$ cat src/rtl/multi_ch_sync_fifo.sv
// Single-clock multi-channel FIFO. NUM_CH independent queues share one storage
// array addressed by {channel, pointer}. One write and one read are accepted per
// cycle. The read data path is registered, so it has one cycle of latency.
// Flags are decoded from registered counts only.
module multi_ch_sync_fifo #(
    parameter int DATA_WIDTH = 8,
    parameter int ADDR_WIDTH = 6,
    parameter int NUM_CH     = 4,
    parameter int AF_LEVEL   = 2**ADDR_WIDTH - 4,
    parameter int AE_LEVEL   = 4
) (
    input  logic                                clk,
    input  logic                                rst_n,
    input  logic                                wr_en,
    input  logic [$clog2(NUM_CH)-1:0]           wr_ch,
    input  logic [DATA_WIDTH-1:0]               wr_data,
    input  logic                                rd_en,
    input  logic [$clog2(NUM_CH)-1:0]           rd_ch,
    output logic [DATA_WIDTH-1:0]               rd_data,
    output logic                                rd_valid,
    output logic [$clog2(NUM_CH)-1:0]           rd_data_ch,
    input  logic                                flush,
    input  logic [$clog2(NUM_CH)-1:0]           flush_ch,
    input  logic                                err_clr,
    output logic [NUM_CH-1:0]                   full,
    output logic [NUM_CH-1:0]                   empty,
    output logic [NUM_CH-1:0]                   almost_full,
    output logic [NUM_CH-1:0]                   almost_empty,
    output logic [NUM_CH*(ADDR_WIDTH+1)-1:0]    count,
    output logic [NUM_CH-1:0]                   overflow,
    output logic [NUM_CH-1:0]                   underflow
);

    localparam int CH_W   = $clog2(NUM_CH);
    localparam int DEPTH  = 2**ADDR_WIDTH;
    localparam int CW     = ADDR_WIDTH + 1;
    localparam int MEM_AW = CH_W + ADDR_WIDTH;

    logic [CW-1:0]         wr_ptr_q [NUM_CH];
    logic [CW-1:0]         wr_ptr_d [NUM_CH];
    logic [CW-1:0]         rd_ptr_q [NUM_CH];
    logic [CW-1:0]         rd_ptr_d [NUM_CH];
    logic [CW-1:0]         cnt_q    [NUM_CH];
    logic [CW-1:0]         cnt_d    [NUM_CH];
    logic [NUM_CH-1:0]     ovf_q, ovf_d;
    logic [NUM_CH-1:0]     unf_q, unf_d;
    logic                  rd_valid_q, rd_valid_d;
    logic [DATA_WIDTH-1:0] rd_data_q, rd_data_d;
    logic [CH_W-1:0]       rd_data_ch_q, rd_data_ch_d;

    logic [DATA_WIDTH-1:0] mem_q [2**MEM_AW];

    logic                  wr_flushed, wr_full, wr_acc, wr_rej;
    logic                  rd_flushed, rd_empty, rd_acc, rd_rej;
    logic [MEM_AW-1:0]     wr_addr, rd_addr;

    // Accept/reject decisions from pre-edge counts; flush silently drops same-channel requests.
    always_comb begin
        wr_flushed = flush && (flush_ch == wr_ch);
        rd_flushed = flush && (flush_ch == rd_ch);
        wr_full    = (cnt_q[wr_ch] == CW'(DEPTH));
        rd_empty   = (cnt_q[rd_ch] == '0);
        wr_acc     = wr_en && !wr_full && !wr_flushed;
        wr_rej     = wr_en &&  wr_full && !wr_flushed;
        rd_acc     = rd_en && !rd_empty && !rd_flushed;
        rd_rej     = rd_en &&  rd_empty && !rd_flushed;
        wr_addr    = {wr_ch, wr_ptr_q[wr_ch][ADDR_WIDTH-1:0]};
        rd_addr    = {rd_ch, rd_ptr_q[rd_ch][ADDR_WIDTH-1:0]};
    end

    // Per-channel pointer and count update; a flush overrides any traffic on its channel.
    always_comb begin
        for (int i = 0; i < NUM_CH; i++) begin
            wr_ptr_d[i] = wr_ptr_q[i];
            rd_ptr_d[i] = rd_ptr_q[i];
            cnt_d[i]    = cnt_q[i];
            if (flush && (flush_ch == CH_W'(i))) begin
                wr_ptr_d[i] = '0;
                rd_ptr_d[i] = '0;
                cnt_d[i]    = '0;
            end else begin
                if (wr_acc && (wr_ch == CH_W'(i)))
                    wr_ptr_d[i] = wr_ptr_q[i] + CW'(1);
                if (rd_acc && (rd_ch == CH_W'(i)))
                    rd_ptr_d[i] = rd_ptr_q[i] + CW'(1);
                if ((wr_acc && (wr_ch == CH_W'(i))) && !(rd_acc && (rd_ch == CH_W'(i))))
                    cnt_d[i] = cnt_q[i] + CW'(1);
                else if (!(wr_acc && (wr_ch == CH_W'(i))) && (rd_acc && (rd_ch == CH_W'(i))))
                    cnt_d[i] = cnt_q[i] - CW'(1);
            end
        end
    end

    // Sticky errors: clear first so that a same-cycle new error still sets its bit.
    always_comb begin
        ovf_d = err_clr ? '0 : ovf_q;
        unf_d = err_clr ? '0 : unf_q;
        if (wr_rej)
            ovf_d[wr_ch] = 1'b1;
        if (rd_rej)
            unf_d[rd_ch] = 1'b1;
    end

    // Registered read port; data and channel hold their last value when idle.
    always_comb begin
        rd_valid_d   = rd_acc;
        rd_data_d    = rd_data_q;
        rd_data_ch_d = rd_data_ch_q;
        if (rd_acc) begin
            rd_data_d    = mem_q[rd_addr];
            rd_data_ch_d = rd_ch;
        end
    end

    // Control state registers with synchronous active-low reset.
    always_ff @(posedge clk) begin
        if (!rst_n) begin
            for (int i = 0; i < NUM_CH; i++) begin
                wr_ptr_q[i] <= '0;
                rd_ptr_q[i] <= '0;
                cnt_q[i]    <= '0;
            end
            ovf_q        <= '0;
            unf_q        <= '0;
            rd_valid_q   <= 1'b0;
            rd_data_q    <= '0;
            rd_data_ch_q <= '0;
        end else begin
            for (int i = 0; i < NUM_CH; i++) begin
                wr_ptr_q[i] <= wr_ptr_d[i];
                rd_ptr_q[i] <= rd_ptr_d[i];
                cnt_q[i]    <= cnt_d[i];
            end
            ovf_q        <= ovf_d;
            unf_q        <= unf_d;
            rd_valid_q   <= rd_valid_d;
            rd_data_q    <= rd_data_d;
            rd_data_ch_q <= rd_data_ch_d;
        end
    end

    // Shared storage; contents are not cleared by reset, pointers make stale words unreachable.
    always_ff @(posedge clk) begin
        if (rst_n && wr_acc)
            mem_q[wr_addr] <= wr_data;
    end

    // Flag decode and count packing from registered counts.
    always_comb begin
        for (int i = 0; i < NUM_CH; i++) begin
            full[i]         = (cnt_q[i] == CW'(DEPTH));
            empty[i]        = (cnt_q[i] == '0);
            almost_full[i]  = (cnt_q[i] >= CW'(AF_LEVEL));
            almost_empty[i] = (cnt_q[i] <= CW'(AE_LEVEL));
            count[i*CW +: CW] = cnt_q[i];
        end
    end

    assign overflow   = ovf_q;
    assign underflow  = unf_q;
    assign rd_valid   = rd_valid_q;
    assign rd_data    = rd_data_q;
    assign rd_data_ch = rd_data_ch_q;

endmodule

$ cat config.mk
export PLATFORM = asap7
export DESIGN_NAME = multi_ch_sync_fifo
export DESIGN_NICKNAME = d
export VERILOG_FILES = /design/src/rtl/multi_ch_sync_fifo.sv
export SDC_FILE = /design/constraint.sdc
export NUM_CORES = 2
export LEC_CHECK = 0
export BUFFER_PORTS_ARGS = -buffer_cell BUFx2_ASAP7_75t_R
export CORE_MARGIN = 1.5
export CORE_UTILIZATION = 40
export CORNER = BC
export CTS_BUF_LIST = BUFx16f_ASAP7_75t_R
export DETAILED_ROUTE_END_ITERATION = 10
export GPL_ROUTABILITY_DRIVEN = 0
export PLACE_DENSITY = 0.6
export SLEW_MARGIN = 20
export SYNTH_ARGS = -nofsm -noshare
export SYNTH_HDL_FRONTEND = slang
export SYNTH_SLANG_ARGS = --single-unit
$ cat constraint.sdc
# times in ps, capacitances in fF
create_clock -name clk -period 380 [get_ports clk]
set_clock_uncertainty 15 [all_clocks]
set_input_delay 57 -clock clk [delete_from_list [all_inputs] [get_ports clk]]
set_output_delay 57 -clock clk [all_outputs]
set_load 1 [all_outputs]
======== After elaboration in Yosys (flattened, before gate mapping) ========
Memory sizes are Yosys's and may differ from the RTL's. A register that Yosys moved wholly into a read port is not among the register bits.
Index checks and enable logic that the tools add are counted.
cells by class
  reduce and logical (&&, ||, !) cells .... 54
  $lt $le $gt $ge ......................... 12
  muxes and demuxes ....................... 52
  equality and inequality tests ........... 16
  add/sub/neg operators ................... 16
  bitwise operators ....................... 14
operators by type and width
  operator                                                                             number
  7-bit 2-to-1 mux                                                                     40
  7-bit by 1-bit adder with 7-bit output, second input constant                        12
  7-bit equality test, second input constant                                           5
  7-bit logical NOT                                                                    5
  1-bit logical AND                                                                    33
  7-bit by 6-bit greater-or-equal comparator with 1-bit output, second input constant  4
  7-bit by 3-bit <= comparator with 1-bit output, second input constant                4
  7-bit by 1-bit subtractor with 7-bit output, second input constant                   4
  4-bit 2-to-1 mux                                                                     4
  1-bit logical NOT                                                                    13
  2-bit equality test, second input constant                                           6
  1-bit bitwise OR                                                                     12
  4-bit bitwise OR                                                                     2
  2-bit by 1-bit equality test with 1-bit output, second input constant                3
  2-bit logical NOT                                                                    3
  2-bit by 3-bit less-than comparator with 1-bit output, second input constant         2
  1-bit 2-to-1 mux                                                                     6
  1-bit demux with 2-bit select                                                        2
  2-bit equality test                                                                  2
  2-bit by 1-bit greater-or-equal comparator with 1-bit output, second input constant  2
storage, ports and cells
  memories kept ........................... 4
  bits in writable memories ............... 2132
  flip-flop bits (word level) ............. 11
  input bits .............................. 20
  output and inout port bits .............. 63
memory list
  name      depth  width  rd ports  clocked after Yosys merged registers in  wr ports  RTL line  RTL
  mem_q     256    8      1         1                                        1         51        logic [DATA_WIDTH-1:0] mem_q [2**MEM_AW];
  cnt_q     4      7      6         0                                        4         43        logic [CW-1:0] cnt_q [NUM_CH];
  rd_ptr_q  4      7      5         0                                        4         41        logic [CW-1:0] rd_ptr_q [NUM_CH];
  wr_ptr_q  4      7      5         0                                        4         39        logic [CW-1:0] wr_ptr_q [NUM_CH];

======== Logic depth before layout (Yosys ltp) ========
An unclocked memory read counts as a cell.
  depth after elaboration ................. 12
  depth in mapped cells ................... 15
  mapped depth without buffers ............ 11

======== Worst setup path after synthesis ========
No wires, ideal clock.
  kind .................................... input-to-reg
  start ................................... input wr_ch[0]
  end ..................................... memory cnt_q[0][4] in the netlist's numbering
  stages .................................. 15
  setup time .............................. 15.0 ps
  buffers on the path ..................... 4
  arrival time ............................ 334.6 ps
  path slack .............................. 15.4 ps
  data required time ...................... 350.0 ps
  cells stage by stage .................... BUFx3 > BUFx3 > XNOR2x2 > NAND2x1 > OAI21x1 > AOI21x1 > BUFx3 > AND3x1 > BUFx2 > FAx1 > INVx1 > AND4x1 > AO21x1 > XNOR2x2 > AND2x2
RTL lines
  element             RTL line  RTL
  start: declaration  15        input logic [$clog2(NUM_CH)-1:0] wr_ch,
  end: declaration    43

==> metrics.txt <==
# TYPE chip_impl_metric gauge
chip_impl_metric{name="max_stage_delay",unit="ps"} 40
chip_impl_metric{name="layout_min_cycle_time",unit="ps"} 382.7
chip_impl_info{name="path_delay_family",value="compound AO/OA/AOI/OAI gates"} 1
chip_impl_metric{name="first_pass_grt_wire_length",unit="um"} 60690
chip_impl_metric{name="cts.sinks",unit=""} 2143
chip_impl_metric{name="critical_path_cell_count",unit=""} 13
chip_impl_metric{name="total_length_of_routed_wires",unit="um"} 43490
chip_impl_info{name="critical-path-slowest-cell",value="OR4x1"} 1
chip_impl_metric{name="grt_pass1_vias",unit=""} 92080
chip_impl_metric{name="final_layout_size_suffix_gt1_share",unit="%"} 25.91
chip_impl_metric{name="setup.reg_to_reg.worst_slack",unit="ps"} -3
chip_impl_info{name="setup.worst_path.start",value="rd_ptr_q[1][1]"} 1
chip_impl_metric{name="async_flop_share",unit="%"} 0
chip_impl_info{name="worstPathCellList",value="AND2x2 -> AO211x2 -> BUFx6f -> AND2x6 -> BUFx6f -> BUFx3 -> BUFx3 -> AO211x2 -> AO33x2 -> NOR2x1 -> AO221x1 -> OR4x1 -> OA31x2"} 1
chip_impl_metric{name="vias",unit=""} 109100
chip_impl_info{name="most-common-layout-cells",value="AO21x1, DFFHQNx1, NOR2x1"} 1
chip_impl_metric{name="firstDrtPassIters",unit=""} 5
chip_impl_metric{name="m4RoutedLength",unit="um"} 5755
chip_impl_metric{name="cts_inserted_buffers",unit=""} 116
chip_impl_metric{name="grt_util_m3",unit="%"} 24.62
chip_impl_metric{name="clk_latency",unit="ps"} 104
chip_impl_metric{name="worst_ep_required_time",unit="ps"} 456
chip_impl_metric{name="syn_nets",unit=""} 11370
chip_impl_metric{name="whs_path_depth",unit=""} 4
chip_impl_metric{name="power.ir.vdd_worst",unit="mV"} 6.822
chip_impl_metric{name="area.growth.synth_to_final",unit="%"} 7.670
chip_impl_info{name="clock-root-buffer",value="BUFx16f"} 1
chip_impl_metric{name="portion_of_the_clock_cycle_consumed_by_the_worst_path_in_the_final_layout",unit="%"} 100.7
chip_impl_info{name="worst-setup-path-type",value="reg -> reg"} 1
chip_impl_info{name="rsz0062_at_grt",value="yes"} 1
chip_impl_metric{name="port_buffers",unit=""} 82
chip_impl_metric{name="place_hpwl",unit="um"} 30660
chip_impl_info{name="critical_path_destination",value="rd_data[6]"} 1
chip_impl_metric{name="slew_violations",unit=""} 0
chip_impl_info{name="layout.cells.most_common",value="AO21x1"} 1
chip_impl_metric{name="drt-m2-wl",unit="um"} 16410
chip_impl_metric{name="diodes",unit=""} 0
chip_impl_info{name="r2r-end",value="rd_data[6]"} 1
chip_impl_metric{name="grt_start_max_net_pins",unit=""} 89
chip_impl_info{name="endpoint_kind",value="flop"} 1
chip_impl_metric{name="hold-worst-slack",unit="ps"} 10.56
chip_impl_info{name="hold_class",value="in -> reg"} 1
chip_impl_metric{name="post-place-ws",unit="ps"} -56.21
chip_impl_metric{name="final_nets",unit=""} 11520
chip_impl_info{name="hold_path_startpoint",value="wr_data[2]"} 1
chip_impl_info{name="grt_busiest_layer",value="M2"} 1
chip_impl_info{name="tritoncts",value="done"} 1
chip_impl_metric{name="grt_util_m4",unit="%"} 4.074
chip_impl_metric{name="multiInputGateArea",unit="sq um"} 745.6
chip_impl_metric{name="io-pin-count",unit=""} 83
chip_impl_metric{name="use_m2",unit="%"} 29.42
chip_impl_metric{name="gate_count_post_synth",unit=""} 11340
chip_impl_metric{name="synth_area",unit="sq um"} 1470
chip_impl_metric{name="vias_per_cell",unit=""} 8.892
chip_impl_metric{name="maxSlewHeadroom",unit="%"} 33.83
chip_impl_metric{name="leakage",unit="nW"} 1091
chip_impl_metric{name="synth_sequential_area_ratio",unit="%"} 42.52
chip_impl_metric{name="clk_pin_slew",unit="ps"} 14
chip_impl_metric{name="layout.core_utilization",unit="%"} 43.18
chip_impl_metric{name="clkPwrFrac",unit="%"} 34.6
chip_impl_metric{name="die_height",unit="um"} 63.61
chip_impl_metric{name="floorplan.die_area",unit="sq um"} 4046
chip_impl_metric{name="ff2ff_path_depth",unit=""} 13
chip_impl_metric{name="antenna_violating_nets_post_route",unit=""} 0
chip_impl_metric{name="cts_max_path_buffers",unit=""} 4
chip_impl_metric{name="fp.coreArea",unit="sq um"} 3664
chip_impl_metric{name="timing.critical_path.buf_inv",unit=""} 4
chip_impl_metric{name="drc_errors",unit=""} 0
chip_impl_metric{name="timing.max_cap.violations",unit=""} 0
chip_impl_metric{name="post-route-worst-setup-slack",unit="ps"} -2.741
chip_impl_metric{name="setup-tns-final",unit="ps"} -2.741
chip_impl_info{name="postSynth.topFlopCell",value="DFFHQNx1"} 1
chip_impl_metric{name="syn_avg_cell_area",unit="sq um"} 0.1296
chip_impl_metric{name="detail_route.iter0.violations",unit=""} 2983
chip_impl_metric{name="postSynthRegisterBits",unit=""} 2143
chip_impl_metric{name="yosys.cell_types.count",unit=""} 43
chip_impl_metric{name="pwr-share-comb",unit="%"} 15.1
chip_impl_metric{name="timing.final.setup_violations",unit=""} 1
chip_impl_metric{name="drt-wirelength-per-cell",unit="um"} 3.546
chip_impl_metric{name="critical_path.max_fanout",unit=""} 14
chip_impl_metric{name="n_fill_cell",unit=""} 16960
chip_impl_metric{name="max_freq",unit="MHz"} 2613
chip_impl_metric{name="row_count",unit=""} 224
chip_impl_metric{name="worst-slew-pin-transition",unit="ps"} 211.8
chip_impl_metric{name="net_load_switching_power",unit="W"} 0.004862
chip_impl_metric{name="timing_hold_violations_final",unit=""} 0
chip_impl_metric{name="netSwitchingFraction",unit="%"} 26.47
chip_impl_info{name="run_status",value="finished with violations"} 1
chip_impl_info{name="violated_checks",value="negative setup slack"} 1
chip_impl_metric{name="regArea",unit="sq um"} 624.9
chip_impl_metric{name="effective_utilization_at_floorplan",unit="%"} 40.10
chip_impl_metric{name="internal_power",unit="W"} 0.01350
chip_impl_metric{name="clock_tree.htree_level_count",unit=""} 3
chip_impl_metric{name="detailroute.wirelength.m3",unit="um"} 20500
chip_impl_metric{name="pwr-share-seq",unit="%"} 50.3
chip_impl_metric{name="grt_remaining_overflow",unit=""} 0
chip_impl_info{name="regToRegStartpoint",value="rd_ptr_q[1][1]"} 1
chip_impl_metric{name="synth.yosys.warnings",unit=""} 1
chip_impl_metric{name="fp.dieW",unit="um"} 63.61
chip_impl_metric{name="powerDensity",unit="nW/um^2"} 11610
chip_impl_metric{name="cp.arrival",unit="ps"} 459
chip_impl_info{name="cp-start-kind",value="flop"} 1
chip_impl_metric{name="grt_use_total",unit="%"} 12.29
## power groups by stage
stage / Clock (W) / Combinational (W) / Sequential [W]
global placement: 0 / 0.00270 / 0.00955
global route: 0.00659 / 0.00285 / 0.00925
finish: 0.00635 / 0.00277 / 0.00924
CTS: 0.00636 / 0.00274 / 0.00925
detailed placement: 0 / 0.00271 / 0.00955
floorplan: 0 / 0.00204 / 0.00952
## state kept, by name, summed over array words and instances (netlist names)
signal      count
rd_valid        1
cnt_q          28
mem_q        2048
overflow        4
rd_ptr_q       24
underflow       4
wr_ptr_q       24
rd_data_ch      2
rd_data         8
## cells by family (layout without fill, tap and decap cells)
group | count (synthesis) | after routing | synth area share, %
adder cells (fa/ha/maj) | 3 | 3 | 0.04167
flip-flops | 2143 | 2143 | 42.52
buffers and inverters | 1446 | 1696 | 6.774
XOR/XNOR | 43 | 43 | 0.4693
AO/OA/AOI/OAI | 4034 | 4034 | 28.14
AND/OR/NAND/NOR | 3673 | 3673 | 22.05
## routing by layer
metal  part of all wire (%)  vias up
M1                        -    39400
M2                       38    61450
M3                       47     7688
M4                       13      528
M5                      1.9        4
M6                   0.0069        0
M7                        0        -
## Yosys cell counts (all sizes together), types with 39 or more instances
cell	number	area share, %
AND2	256	1.5
AND3	570	3.4
AND4	56	0.39
AO21	2357	14
AO221	91	0.90
AO32	42	0.33
AO33	71	0.70
AOI21	39	0.31
AOI211	107	1.3
BUF	1184	6.0
DFFHQN	2143	43
INV	262	0.78
NAND2	624	3.7
NOR2	1943	12
OA21	753	5.2
OA211	210	1.7
OA33	142	1.4
OAI21	108	0.86
OR3	127	0.76
OR4	44	0.31
## stage by stage
step                total power, W  std cells  area, sq um
global route               0.01869      12270         1582
CTS                        0.01835      12260         1581
finish                     0.01836      12270         1582
floorplan                  0.01156      11340         1470
detailed placement         0.01226      11960         1527
global placement           0.01225      11960         1527
## tightest hold or removal path, delay by kind of cell
kind	cells	cell delay (ps)
AOI/OAI and AO/OA	1	25
buffers and inverters	3	43
## worst min path at each step
stage / endpoint
5_1_grt: mem_q[167][2]
4_1_cts: mem_q[176][0]
3_3_place_gp: mem_q[96][2]
3_5_place_dp: mem_q[96][4]
2_1_floorplan: mem_q[108][6]
6_report: mem_q[167][2]
## what timing repair did
item	in CTS	in global routing
setup buffers	4	7
gates cloned	0	0
hold buffers	83	1
hold endpoints to repair	384	4
pin swaps	1	3
resized for setup	3	6
setup endpoints to repair	2	11
## area by class of cell
class	count	area share (%)
flip-flops and latches	2143	39.50
well taps	674	1.242
repair buffers	1225	8.455
clock buffers	127	2.575
inverters	262	0.7261
clock inverters	82	0.3824
multi-input cells	7753	47.12
No activity file was read; power rests on OpenSTA's default activity.
